### config.mk
export PLATFORM = ihp-sg13g2
export DESIGN_NAME = maq_cont
export DESIGN_NICKNAME = d
export VERILOG_FILES = /design/src/rtl/maq_pkg.sv /design/src/rtl/maq_disp12.sv /design/src/rtl/maq_cont.sv
export SDC_FILE = /design/constraint.sdc
export NUM_CORES = 1
export LEC_CHECK = 0
export BUFFER_PORTS_ARGS = -buffer_cell sg13g2_buf_2
export CAP_MARGIN = 20
export CORE_MARGIN = 22
export CORE_UTILIZATION = 35
export CTS_CLUSTER_SIZE = 5
export DETAILED_ROUTE_END_ITERATION = 8
export PLACE_DENSITY = 0.58
export SLEW_MARGIN = 20
export SYNTH_ARGS = -nofsm -noshare
export SYNTH_HDL_FRONTEND = slang
export SYNTH_HIERARCHICAL = 1
export SYNTH_SLANG_ARGS = --single-unit
export TNS_END_PERCENT = 50
### constraint.sdc
create_clock -name maqc_clock -period 1.8 [get_ports maqc_clock]
set_input_delay 0.09 -clock maqc_clock [delete_from_list [all_inputs] [get_ports maqc_clock]]
set_output_delay 0.09 -clock maqc_clock [all_outputs]
set_load 0.02 [all_outputs]
### src/rtl/maq_pkg.sv
// Shared BCD types and helpers for the
// hour/minute/second counter family.
package maq_pkg;

  typedef logic [3:0] bcd_t;

  localparam bcd_t BCD_MAX = 4'd9;

  // Two BCD digits to a binary value (0..99)
  function automatic logic [6:0] bcd2bin(
    input bcd_t msd,
    input bcd_t lsd
  );
    return 7'(msd) * 7'd10 + 7'(lsd);
  endfunction

endpackage

### src/rtl/maq_disp12.sv
// 24-hour BCD count to 12-hour display
// digits plus PM flag.
module maq_disp12
  import maq_pkg::*;
(
  input  bcd_t msd_i,
  input  bcd_t lsd_i,
  input  logic modo12_i,
  output bcd_t disp_msd_o,
  output bcd_t disp_lsd_o,
  output logic pm_o
);

  logic [6:0] bin;
  logic [6:0] pm_h;

  assign bin  = bcd2bin(msd_i, lsd_i);
  assign pm_h = bin - 7'd12;

  // Midnight and noon show 12; afternoon
  // hours fold down by twelve.
  always_comb begin
    disp_msd_o = msd_i;
    disp_lsd_o = lsd_i;
    pm_o       = 1'b0;
    if (modo12_i) begin
      unique case (1'b1)
        (bin == 7'd0): begin
          disp_msd_o = 4'd1;
          disp_lsd_o = 4'd2;
        end
        (bin == 7'd12): begin
          disp_msd_o = 4'd1;
          disp_lsd_o = 4'd2;
          pm_o       = 1'b1;
        end
        (bin > 7'd12 && pm_h >= 7'd10): begin
          disp_msd_o = 4'd1;
          disp_lsd_o = 4'(pm_h - 7'd10);
          pm_o       = 1'b1;
        end
        (bin > 7'd12 && pm_h < 7'd10): begin
          disp_msd_o = 4'd0;
          disp_lsd_o = 4'(pm_h);
          pm_o       = 1'b1;
        end
        default: ;
      endcase
    end
  end

endmodule

### src/rtl/maq_cont.sv
// Two-digit BCD up/down modulo counter with
// preset, wrap pulses and 12-hour display.
module maq_cont
  import maq_pkg::*;
#(
  parameter int MODULO = 24,
  parameter int MSD_W  = 2,
  parameter int HORA12 = 0
) (
  input  logic             maqc_clock,
  input  logic             maqc_reset,
  input  logic             maqc_enable,
  input  logic             maqc_incremento,
  input  logic             maqc_decremento,
  input  logic             maqc_load,
  input  logic [3:0]       maqc_load_lsd,
  input  logic [MSD_W-1:0] maqc_load_msd,
  input  logic             maqc_modo12,
  output logic [3:0]       maqc_lsd,
  output logic [MSD_W-1:0] maqc_msd,
  output logic             maqc_carry,
  output logic             maqc_borrow,
  output logic             maqc_load_err,
  output logic [3:0]       maqc_disp_lsd,
  output logic [MSD_W-1:0] maqc_disp_msd,
  output logic             maqc_pm
);

  localparam int TOP = MODULO - 1;
  localparam logic [MSD_W-1:0] MAX_MSD =
    MSD_W'(TOP / 10);
  localparam bcd_t MAX_LSD = 4'(TOP % 10);
  localparam logic [6:0] MOD7 = 7'(MODULO);

  if (MODULO < 2 || MODULO > 99) begin : g_bad_mod
    $error("maq_cont: MODULO out of 2..99");
  end
  if ((TOP / 10) >= (1 << MSD_W)) begin : g_bad_w
    $error("maq_cont: MSD_W too narrow");
  end
  if (HORA12 != 0 &&
      (HORA12 != 1 || MODULO != 24)) begin : g_bad_h
    $error("maq_cont: HORA12 needs MODULO=24");
  end

  bcd_t             lsd_q, lsd_d;
  logic [MSD_W-1:0] msd_q, msd_d;
  logic             carry_q, carry_d;
  logic             borrow_q, borrow_d;
  logic             err_q, err_d;

  logic ld_ok, step_ok, at_max, at_zero;

  assign ld_ok =
    (maqc_load_lsd <= BCD_MAX) &&
    (int'(maqc_load_msd) <= 9) &&
    (bcd2bin(4'(maqc_load_msd), maqc_load_lsd)
      < MOD7);
  assign step_ok = maqc_enable &&
    (maqc_incremento ^ maqc_decremento);
  assign at_max  = (msd_q == MAX_MSD) &&
                   (lsd_q == MAX_LSD);
  assign at_zero = (msd_q == '0) &&
                   (lsd_q == 4'd0);

  // Next count: load beats step beats hold
  always_comb begin
    lsd_d    = lsd_q;
    msd_d    = msd_q;
    carry_d  = 1'b0;
    borrow_d = 1'b0;
    err_d    = 1'b0;
    if (maqc_load) begin
      if (ld_ok) begin
        lsd_d = maqc_load_lsd;
        msd_d = maqc_load_msd;
      end else begin
        err_d = 1'b1;
      end
    end else if (step_ok && maqc_incremento) begin
      if (at_max) begin
        lsd_d   = 4'd0;
        msd_d   = '0;
        carry_d = 1'b1;
      end else if (lsd_q == BCD_MAX) begin
        lsd_d = 4'd0;
        msd_d = msd_q + 1'b1;
      end else begin
        lsd_d = lsd_q + 4'd1;
      end
    end else if (step_ok) begin
      if (at_zero) begin
        lsd_d    = MAX_LSD;
        msd_d    = MAX_MSD;
        borrow_d = 1'b1;
      end else if (lsd_q == 4'd0) begin
        lsd_d = BCD_MAX;
        msd_d = msd_q - 1'b1;
      end else begin
        lsd_d = lsd_q - 4'd1;
      end
    end
  end

  // Count and event pulse registers
  always_ff @(posedge maqc_clock or
              negedge maqc_reset) begin
    if (!maqc_reset) begin
      lsd_q    <= 4'd0;
      msd_q    <= '0;
      carry_q  <= 1'b0;
      borrow_q <= 1'b0;
      err_q    <= 1'b0;
    end else begin
      lsd_q    <= lsd_d;
      msd_q    <= msd_d;
      carry_q  <= carry_d;
      borrow_q <= borrow_d;
      err_q    <= err_d;
    end
  end

  assign maqc_lsd      = lsd_q;
  assign maqc_msd      = msd_q;
  assign maqc_carry    = carry_q;
  assign maqc_borrow   = borrow_q;
  assign maqc_load_err = err_q;

  if (HORA12 == 1) begin : g_h12
    bcd_t dmsd;
    maq_disp12 u_disp12 (
      .msd_i      (4'(msd_q)),
      .lsd_i      (lsd_q),
      .modo12_i   (maqc_modo12),
      .disp_msd_o (dmsd),
      .disp_lsd_o (maqc_disp_lsd),
      .pm_o       (maqc_pm)
    );
    assign maqc_disp_msd = MSD_W'(dmsd);
  end else begin : g_h24
    logic unused_modo12;
    assign unused_modo12 = maqc_modo12;
    assign maqc_disp_msd = msd_q;
    assign maqc_disp_lsd = lsd_q;
    assign maqc_pm       = 1'b0;
  end

endmodule
-- Word level (Yosys, flattened, before mapping)
Index checks and enable logic that the tools add are counted.
- flip-flop bits (word level): 9
- output and inout port bits: 16
- magnitude comparators: 2
- $mul: 1
- bitwise gates (word level): 1
- reduce and logical (&&, ||, !) cells: 11
- multiplexer cells: 25
- $add $sub $neg: 5
- equality and inequality tests: 5
- operators with widths (kind ; count):
    $mux W4 ; 8
    $mux W2 ; 8
    $mux W1 ; 9
    $add A6 B4 Y7 ; 1
    $lt A7 B5 Y1 const B ; 1
    $logic_and A1 B1 Y1 ; 5
    $mul A2 B3 Y5 const B ; 1
    $add A4 B1 Y4 const B ; 1
    $eq A4 B2 Y1 const B ; 1
    $eq A4 B4 Y1 const B ; 1
    $le A4 B4 Y1 const B ; 1
    $logic_not A4 Y1 ; 1
    $ne A4 B3 Y1 const B ; 1
    $reduce_and A4 Y1 ; 1
    $reduce_bool A4 Y1 ; 1
    $sub A4 B1 Y4 const B ; 1
    $reduce_bool A3 Y1 ; 1
    $add A2 B1 Y2 const B ; 1
    $eq A2 B2 Y1 const B ; 1
    $logic_not A2 Y1 ; 1
    $ne A2 B1 Y1 const B ; 1
    $reduce_and A2 Y1 ; 1
    $sub A2 B1 Y2 const B ; 1
    $xor A1 B1 Y1 ; 1

-- Longest topological paths before layout
Gate-level depths: netlist (run 1).
- depth after elaboration: 6
- mapped depth: 7

-- Worst setup path after synthesis (run 1)
Ideal clock, no wire load.
- path type: reg2reg
- from: reg lsd_q[2] (netlist: maqc_disp_lsd[2])
- to: reg msd_q[1] (netlist: maqc_disp_msd[1])
- arrival time: 0.913 ns
- setup slack: 0.764 ns
- stages on the path, launching flop included: 7
- cells stage by stage: dfrbpq_1 buf_4 nor2_1 and4_1 a221oi_1 nor2_2 mux2_1
- longest elaborated chain between the ends: 6
- RTL lines (item ; line ; source):
    start, declared ; maq_cont.sv:46 ; bcd_t lsd_q, lsd_d;
    start signal, assigned ; maq_cont.sv:115 ; lsd_q <= lsd_d;
    $logic_not A4 Y1 ; maq_cont.sv:64, maq_cont.sv:96 ;
    $logic_and A1 B1 Y1 ; maq_cont.sv:63 ; assign at_zero = (msd_q == '0) &&
    $mux W2 ; maq_cont.sv:92 ; if (at_zero) begin
    $mux W2 ; maq_cont.sv:91 ; end else if (step_ok) begin
    $mux W2 ; maq_cont.sv:80 ; end else if (step_ok && maqc_incremento) begin
    $mux W2 ; maq_cont.sv:73 ; if (maqc_load) begin
    end signal, assigned ; maq_cont.sv:116 ; msd_q <= msd_d;
    end, declared ; maq_cont.sv:47 ; logic [MSD_W-1:0] msd_q, msd_d;
Several ways; a longest one is shown, not always the timed one. The select of a mux whose other input is x is not followed.
A chain may end at the register's enable or synchronous reset.

-- Final worst setup path (run 1)
- from: reg lsd_q[0] (netlist: maqc_disp_lsd[0])
- to: reg msd_q[1] (netlist: maqc_disp_msd[1])
Same word-level chain as after synthesis.

==> flow_summary.yaml, run 1 <==
routing:
  antenna_left: 0
  metal4_length_um: 63
  dr.first_iter.drc_count: 73
  detail_route.wl_per_cell_um: 24.4
  post_drt_via_cell_ratio: 6.04
  maxUsedRoutingLayer: "Metal4"
  drt-total-wl_um: 3200
  remaining_drc_errors: 0
  detailroute.wirelength.metal3_um: 1490
  detail_route.wirelength.metal2_um: 1640
  router_iterations_before_antenna_repair: 4
  dr_total_vias: 791
grt:
  first_pass_grt_wire_length_um: 4780
  grt_pass1_vias: 770
  antenna_violations_before_repair: 0
  grt_use_total_pct: 3.84
  grt_overflow: 0
  maximum_number_of_pins_on_one_net_before_global_route_repair: 9
logic_synthesis:
  dominantRegCellSynth: "sg13g2_dfrbpq_1"
  synthDominantAreaCellType: "sg13g2_dfrbpq_1"
  mappedNetlistNets: 120
  synth_top_area_share_pct: 31.4
  synthTopCellsByArea: "sg13g2_dfrbpq_1, sg13g2_o21ai_1, sg13g2_a221oi_1"
  synthTopCellsByCount: "sg13g2_o21ai_1, sg13g2_buf_1, sg13g2_dfrbpq_1"
  synthesis.area_sq_mm: 0.00140
  avgSynthCellArea_sq_um: 13.1
  yosysMostFrequentCell: "sg13g2_o21ai_1"
  seq_area_frac_synth_pct: 31.4
  syn_inst: 107
  synthesis.yosys.warnings: 3
  synth.ff_latch_count: 9
  yosysUniqueCellTypes: 26
worst_setup_path:
  reg2reg_slack_ns: 0.68
  endpoint_kind: "register"
  crit_path_start_kind: "register"
  rr_worst_depth: 6
  crit_fanout: 8
  timing.setup.critical_path_class: "reg -> reg"
  r2r_end: "maqc_disp_msd[1]"
  r2r_start: "maqc_disp_lsd[0]"
  arrival_ns: 1.15
  worstPathRequired_ns: 1.84
timing:
  finalHoldWorstSlack_ns: 0.134
  hold_viol: 0
  fanout_violations: 0
  grt_setup_unrepaired: "false"
  min_period_ns: 1.12
  maxSlewHeadroom_pct: 88.4
  final_critical_path_setup_slack_ns: 0.682
  finClkSkew_ns: 0.00402
  slew_violations: 0
  worstMarginPinSlew_ns: 0.290
  finalCritPeriodShare_pct: 62.1
  final.setup.tns_ns: 0
  report.final.setup_viol: 0
  achievable-frequency_ghz: 0.894
placed_design:
  routabilityCongestion: 0.497
  post_place_setup_slack_ns: 0.623
  place.port_buffers: 26
  dpl.hpwl_um: 2690
cells_and_area:
  utilization_pct: 42.2
  fillerInstances: 254
  seq_area_sq_um: 441
  design.final.nets: 145
  areaGrowthSynthToFinish_pct: 14.2
  n_antenna_cell: 0
  post_route_cells_drive_above_1_share_pct: 22.9
  area_taken_by_multi_input_logic_gates_sq_um: 789
worst_hold_path:
  worstHoldEndpoint: "maqc_borrow"
  whs_path_depth: 2
  min_path_type: "in -> reg"
  min_from: "maqc_decremento"
pwr:
  cellPowerDensity_mw_per_mm2: 548
  share_seq_of_total_power_pct: 44.7
  cell_internal_pwr_mw: 0.552
  pwr-share-comb_pct: 46.7
  power_leakage_nw: 142
  irDropWorstVdd_mv: 2.25
  p_sw_mw: 0.326
  share_clk_of_total_power_pct: 8.6
  swShare_pct: 37.2
clock_tree:
  cts_hold_repair.buffers: 0
  clkSlewWorstSetupHoldPaths_ns: 0.05
  htree_levels: 1
  cts_made_buffers: 3
  post-cts-setup-buffers: 0
  tritoncts: "done"
  clock-sinks: 9
  clk-insertion-delay-late_ns: 0.15
  cts-root-buf: "sg13g2_buf_2"
  cts-root-to-sink-buffers: 2
  post_cts.resized_instances: 0
die:
  die_area_sq_mm: 0.0115
  initial_core_utilization_pct: 36.9
  num_rows: 16
  die_height_um: 107
  floorplan.tapcells: 0
  core_area_sq_mm: 0.00380
  die_width_um: 107
  io-pin-count: 29
outcome:
  result_of_the_run: "completed"
run:
  drv.max_cap_violation_count: 0
-- worst max-delay path by stage --
stage                     start          endpoint  slack (ns)  depth (start not counted)
6_report       maqc_disp_lsd[0]  maqc_disp_msd[1]        0.68                          6
5_1_grt        maqc_disp_lsd[0]  maqc_disp_msd[1]        0.59                          6
4_1_cts        maqc_disp_lsd[0]  maqc_disp_msd[1]        0.68                          6
3_5_place_dp    maqc_decremento  maqc_disp_lsd[2]        0.62                          7
3_3_place_gp    maqc_decremento  maqc_disp_lsd[3]        0.63                          7
2_1_floorplan  maqc_disp_lsd[2]  maqc_disp_msd[1]        0.76                          6
-- worst max-delay path: stages (launching register included) --
cell             delay [ns]
sg13g2_dfrbpq_1        0.25
sg13g2_buf_1           0.17
sg13g2_nor2_1          0.07
sg13g2_mux2_1          0.12
sg13g2_a221oi_1        0.17
sg13g2_nor2_2          0.08
sg13g2_mux2_1          0.14
-- kinds of logic after synthesis --
family	Yosys count	synth area share, %
AO/OA/AOI/OAI	30	22.7
XOR/XNOR	4	4.13
buffers and inverters	21	11.9
flip-flops	9	31.4
multiplexers	3	3.88
other	1	0.517
AND/OR/NAND/NOR	39	25.5
-- metal layers --
layer | vias to the layer above | GRT usage, %
Metal5 | - | 0
Metal4 | 0 | 0
Metal3 | 14 | 6.17
Metal2 | 364 | 9.62
Metal1 | 413 | -
-- placed cells by master, fill, tap and decap left out, drive strengths merged, types with 3 or more instances in the layout --
master	instances
dfrbpq	9
and2	4
mux2	3
nor2b	3
nor2	8
xnor2	3
or2	5
buf	38
nand2b	4
nand2	5
o21ai	13
nor3	3
a21o	5
inv	7
a221oi	5
a21oi	6
-- per-stage QoR --
stage | power [mW] | cells | cell area [sq um]
2_1_floorplan | 0.689 | 107 | 1400
3_3_place_gp | 0.805 | 127 | 1570
3_5_place_dp | 0.809 | 127 | 1570
4_1_cts | 0.884 | 131 | 1600
5_1_grt | 0.932 | 131 | 1600
6_report | 0.879 | 131 | 1600
-- area by class of cell --
cell class              instances  share of cell area (%)
multi-input cells              76                    49.2
flip-flops and latches          9                    27.5
repair buffers                 35                    18.8
inverters                       6                    2.04
clock buffers                   3                    1.70
tie cells                       1                   0.452
clock inverters                 1                   0.339
-- flip-flops by register name, summed over array words and instances (netlist names) --
signal,cells
maqc_borrow,1
maqc_carry,1
maqc_disp_lsd,4
maqc_disp_msd,2
maqc_load_err,1
-- power by group through the flow --
stage                     clock, mW  combinational [mW]  sequential [mW]
final                        0.0754               0.410            0.393
after detailed placement          0               0.412            0.397
after CTS                    0.0767               0.414            0.393
after floorplan                   0               0.284            0.405
after global placement            0               0.408            0.396
after global routing         0.0802               0.450            0.402
(Power assumes the default switching activity.)
==> inputs of run 2 (changes only) <==
clock period = 1.1 ns   (was 1.8 ns; I/O delays follow)
==> run 2 against run 1 <==
Clock power increased by 67%. Core utilization grew 2.4 points. Via count up 1.1%. Routed wire length is 2.6% higher. Sequential power increased by 56%. Cell count increased by 6.9%. Final area up 5.7%.
==> flow_summary.yaml, run 2 (synthesis results as in run 1) <==
outcome:
  result_of_the_run: "completed"
routing:
  antenna_left: 0
  dr_total_vias: 800
  dr.first_iter.drc_count: 99
  detail_route.wl_per_cell_um: 23.5
  remaining_drc_errors: 0
  drt-total-wl_um: 3280
  router_iterations_before_antenna_repair: 4
  post_drt_via_cell_ratio: 5.71
die:
  io-pin-count: 29
  die_height_um: 107
  die_width_um: 107
  floorplan.tapcells: 0
  num_rows: 16
  initial_core_utilization_pct: 36.9
  die_area_sq_mm: 0.0115
  core_area_sq_mm: 0.00380
grt:
  grt_pass1_vias: 857
  global_route.usage.metal3_pct: 6.27
  grt_use_total_pct: 4.04
  grt.busiest_layer: "Metal2"
  grt_use_metal2_pct: 10.5
  antenna_violations_before_repair: 0
  maximum_number_of_pins_on_one_net_before_global_route_repair: 9
  use_metal4_pct: 0
  first_pass_grt_wire_length_um: 5090
  grt_overflow: 0
pwr:
  swShare_pct: 36.9
  share_seq_of_total_power_pct: 40.6
  p_sw_mw: 0.557
  irDropWorstVdd_mv: 1.96
  power_leakage_nw: 140
  pwr-share-comb_pct: 51.0
  share_clk_of_total_power_pct: 8.3
  cellPowerDensity_mw_per_mm2: 891
  total_power_mw: 1.51
  cell_internal_pwr_mw: 0.953
timing:
  maxSlewHeadroom_pct: 87.7
  finClkSkew_ns: 0.000828
  fanout_violations: 0
  achievable-frequency_ghz: 0.977
  slew_violations: 0
  min_period_ns: 1.02
  finalCritPeriodShare_pct: 93.0
  report.final.setup_viol: 0
  hold_viol: 0
  grt_setup_unrepaired: "false"
  final.setup.tns_ns: 0
  finalHoldWorstSlack_ns: 0.0937
  worstMarginPinSlew_ns: 0.307
cells_and_area:
  fillerInstances: 241
  post_route_cells_drive_above_1_share_pct: 25.7
  n_antenna_cell: 0
  largest_reg_flops: 4
  areaGrowthSynthToFinish_pct: 20.7
  mostFrequentLayoutCells: "sg13g2_buf_2, sg13g2_buf_1, sg13g2_o21ai_1"
  design.final.nets: 154
  mostFrequentLayoutCell: "sg13g2_buf_2"
worst_setup_path:
  timing.setup.critical_path_class: "reg -> reg"
  crit_path_start_kind: "register"
  worstPathRequired_ns: 1.14
  arrival_ns: 1.06
  endpoint_kind: "register"
  crit_chain: "buf_2, and4_1, a221oi_1, nor2_2, mux2_1"
  critical_path.max_stage_delay_ns: 0.26
  critPathBufInv: 1
  crit_fanout: 7
  crit_family: "flip-flops"
  crit_slowest_cell: "sg13g2_dfrbpq_1"
clock_tree:
  htree_levels: 1
  cts_made_buffers: 3
  clk-insertion-delay-late_ns: 0.15
  tritoncts: "done"
  clock-sinks: 9
  clkSlewWorstSetupHoldPaths_ns: 0.05
  post-cts-setup-buffers: 0
  cts-root-to-sink-buffers: 2
  cts-root-buf: "sg13g2_buf_2"
  post_cts.resized_instances: 0
  cts_hold_repair.buffers: 0
worst_hold_path:
  min_path_type: "in -> reg"
run:
  drv.max_cap_violation_count: 0
placed_design:
  routabilityCongestion: 0.499
  place.port_buffers: 26
  dpl.hpwl_um: 2790
[run 2: final cells by class]
cell class                 count  area [sq um]  area share [%]
inverter                       6          32.7            1.93
multi-input combinational     76           797            47.0
clock inverter                 1          5.44           0.321
timing repair buffer          44           385            22.7
sequential                     9           441            26.0
clock buffer                   3          27.2            1.61
tie                            1          7.26           0.428
[run 2: final timing paths]
kind	from	to	slack, ns	cells after the start
worst max-delay path	maqc_disp_lsd[0]	maqc_disp_msd[1]	0.08	5
worst min-delay path	maqc_load	maqc_carry	0.09	2
worst max register to register	maqc_disp_lsd[0]	maqc_disp_msd[1]	0.08	5
worst min register to register	maqc_disp_lsd[1]	maqc_carry	0.39	2
max in group asynchronous	maqc_reset	maqc_disp_lsd[3]	0.79	2
min in group asynchronous	maqc_reset	maqc_disp_msd[1]	0.11	1
[run 2: stage by stage]
stage          util [%]  std cells  area [sq um]  setup slack [ns]
6_report           44.6        140          1690            0.0769
2_1_floorplan         -        107          1400            0.0641
3_5_place_dp       43.4        136          1650            0.0787
5_1_grt            44.6        140          1690            0.0214
4_1_cts            44.2        140          1680            0.0688
3_3_place_gp       43.4        136          1650            0.0633
[run 2: layer usage]
layer	wire (um)	share of wire, %	vias up
Metal5	0	0	-
Metal4	52	1.6	0
Metal3	1460	45	15
Metal2	1770	54	351
Metal1	-	-	434
[run 2: worst reg2reg max path, stage by stage (launching register included)]
cell,delay [ns]
sg13g2_dfrbpq_1,0.26
sg13g2_buf_2,0.15
sg13g2_and4_1,0.15
sg13g2_a221oi_1,0.09
sg13g2_nor2_2,0.09
sg13g2_mux2_1,0.18
[run 2: power by group through the flow]
stage	Sequential, mW	Clock [mW]	Combinational [mW]
global route	0.626	0.139	0.841
global placement	0.614	0	0.753
CTS	0.610	0.127	0.767
detailed placement	0.615	0	0.763
finish	0.614	0.126	0.770
floorplan	0.662	0	0.466
==> inputs of run 3 (changes only) <==
RECOVER_POWER = 50   (was default)
==> run 3 against run 2 <==
Sequential cell count stayed put. Global-route usage stayed put. Count of clock-buffer cells in the layout is the same. Fmax fell by 0.51%. Cell count is the same. Final area shrank 0.75%. Combinational power shrank 0.9%. Die area unchanged. Power shrank 0.50%. Register-to-register slack about the same.
==> flow_summary.yaml, run 3 (synthesis results as in run 1) <==
clock_tree:
  clkSlewWorstSetupHoldPaths_ns: 0.05
  htree_levels: 1
  clock-sinks: 9
  cts_made_buffers: 3
  post-cts-setup-buffers: 0
  tritoncts: "done"
  clk-insertion-delay-late_ns: 0.15
  cts-root-buf: "sg13g2_buf_2"
  cts-root-to-sink-buffers: 2
timing:
  report.final.setup_viol: 0
  maxSlewHeadroom_pct: 87.7
  slew_violations: 0
  achievable-frequency_ghz: 0.972
  finClkSkew_ns: 0.000518
  final_critical_path_setup_slack_ns: 0.0716
  min_period_ns: 1.03
  final.setup.tns_ns: 0
  fanout_violations: 0
  grt_setup_unrepaired: "false"
  finalCritPeriodShare_pct: 93.5
  worstMarginPinSlew_ns: 0.308
  hold_viol: 0
  finalHoldWorstSlack_ns: 0.0973
routing:
  antenna_left: 0
  detailroute.wirelength.metal3_um: 1470
  detail_route.wirelength.metal2_um: 1750
  dr.first_iter.drc_count: 86
  dr_total_vias: 806
  post_drt_via_cell_ratio: 5.76
  drt-total-wl_um: 3280
  metal4_length_um: 52
  router_iterations_before_antenna_repair: 4
  detail_route.wl_per_cell_um: 23.4
  remaining_drc_errors: 0
placed_design:
  dp.cells: 136
  dpl.hpwl_um: 2790
  routabilityCongestion: 0.499
  dpl-instance-area_sq_mm: 0.00165
  post_place_setup_slack_ns: 0.0787
  place.port_buffers: 26
worst_setup_path:
  arrival_ns: 1.07
  rr_worst_depth: 5
  crit_path_start_kind: "register"
  crit_fanout: 7
  endpoint_kind: "register"
  r2r_end: "maqc_disp_msd[1]"
  reg2reg_slack_ns: 0.07
  r2r_start: "maqc_disp_lsd[0]"
  timing.setup.critical_path_class: "reg -> reg"
  worstPathRequired_ns: 1.14
  worstSetupStartpoint: "maqc_disp_lsd[0]"
cells_and_area:
  mostFrequentLayoutCell: "sg13g2_buf_2"
  areaGrowthSynthToFinish_pct: 19.8
  post_route_cells_drive_above_1_share_pct: 20.7
  final_cells: 140
  n_antenna_cell: 0
  postLayoutCellArea_sq_mm: 0.00168
  mostFrequentLayoutCells: "sg13g2_buf_2, sg13g2_buf_1, sg13g2_o21ai_1"
  design.final.nets: 154
  largest_reg_flops: 4
  utilization_pct: 44.2
  fillerInstances: 239
die:
  die_height_um: 107
  num_rows: 16
  die_width_um: 107
  initial_core_utilization_pct: 36.9
  floorplan.tapcells: 0
  core_area_sq_mm: 0.00380
  io-pin-count: 29
  die_area_sq_mm: 0.0115
grt:
  grt_pass1_vias: 857
  antenna_violations_before_repair: 0
  grt_use_total_pct: 4.04
  grt_overflow: 0
  maximum_number_of_pins_on_one_net_before_global_route_repair: 9
  first_pass_grt_wire_length_um: 5090
run:
  drv.max_cap_violation_count: 0
pwr:
  power_leakage_nw: 141
  cellPowerDensity_mw_per_mm2: 893
  irDropWorstVdd_mv: 1.96
  total_power_mw: 1.50
worst_hold_path:
  whs_path_depth: 2
  min_from: "maqc_load"
  worstHoldEndpoint: "maqc_carry"
  min_path_type: "in -> reg"
outcome:
  result_of_the_run: "completed"
## run 3: layer usage
| metal | GRT usage, % | share of wire [%] |
|---|---|---|
| Metal2 | 10.5 | 53 |
| Metal3 | 6.27 | 45 |
| Metal4 | 0 | 1.6 |
| Metal5 | 0 | 0 |
## run 3: cell type report
type | instances | area [sq um] | share of cell area [%]
multi-input combinational | 76 | 797 | 47.4
timing repair buffer | 44 | 372 | 22.1
clock inverter | 1 | 5.44 | 0.324
sequential | 9 | 441 | 26.2
tie | 1 | 7.26 | 0.431
inverter | 6 | 32.7 | 1.94
clock buffer | 3 | 27.2 | 1.62
## run 3: power by group
part | switching [mW] | internal [mW] | total, mW
Clock | 0.0694 | 0.0569 | 0.126
Sequential | 0.0615 | 0.552 | 0.613
Combinational | 0.427 | 0.336 | 0.763
## run 3: worst max-delay path by stage
stage | to | slack, ns | cells past startpoint
2_1_floorplan | maqc_disp_msd[1] | 0.06 | 6
3_3_place_gp | maqc_disp_msd[0] | 0.06 | 5
3_5_place_dp | maqc_disp_lsd[2] | 0.08 | 8
4_1_cts | maqc_disp_msd[0] | 0.07 | 5
5_1_grt | maqc_disp_lsd[3] | 0.02 | 6
6_report | maqc_disp_msd[1] | 0.07 | 5
## run 3: critical path, stage by stage, from the launching register on
cell             delay [ns]
sg13g2_dfrbpq_1        0.26
sg13g2_buf_2           0.15
sg13g2_and4_1          0.14
sg13g2_a221oi_1        0.09
sg13g2_nor2_2          0.09
sg13g2_mux2_1          0.18
## run 3: what timing repair did
| item | in CTS | in global routing |
|---|---|---|
| endpoints found under the setup margin | 0 | 1 |
| gates resized for setup | 0 | 3 |
| hold buffers | 0 | 0 |
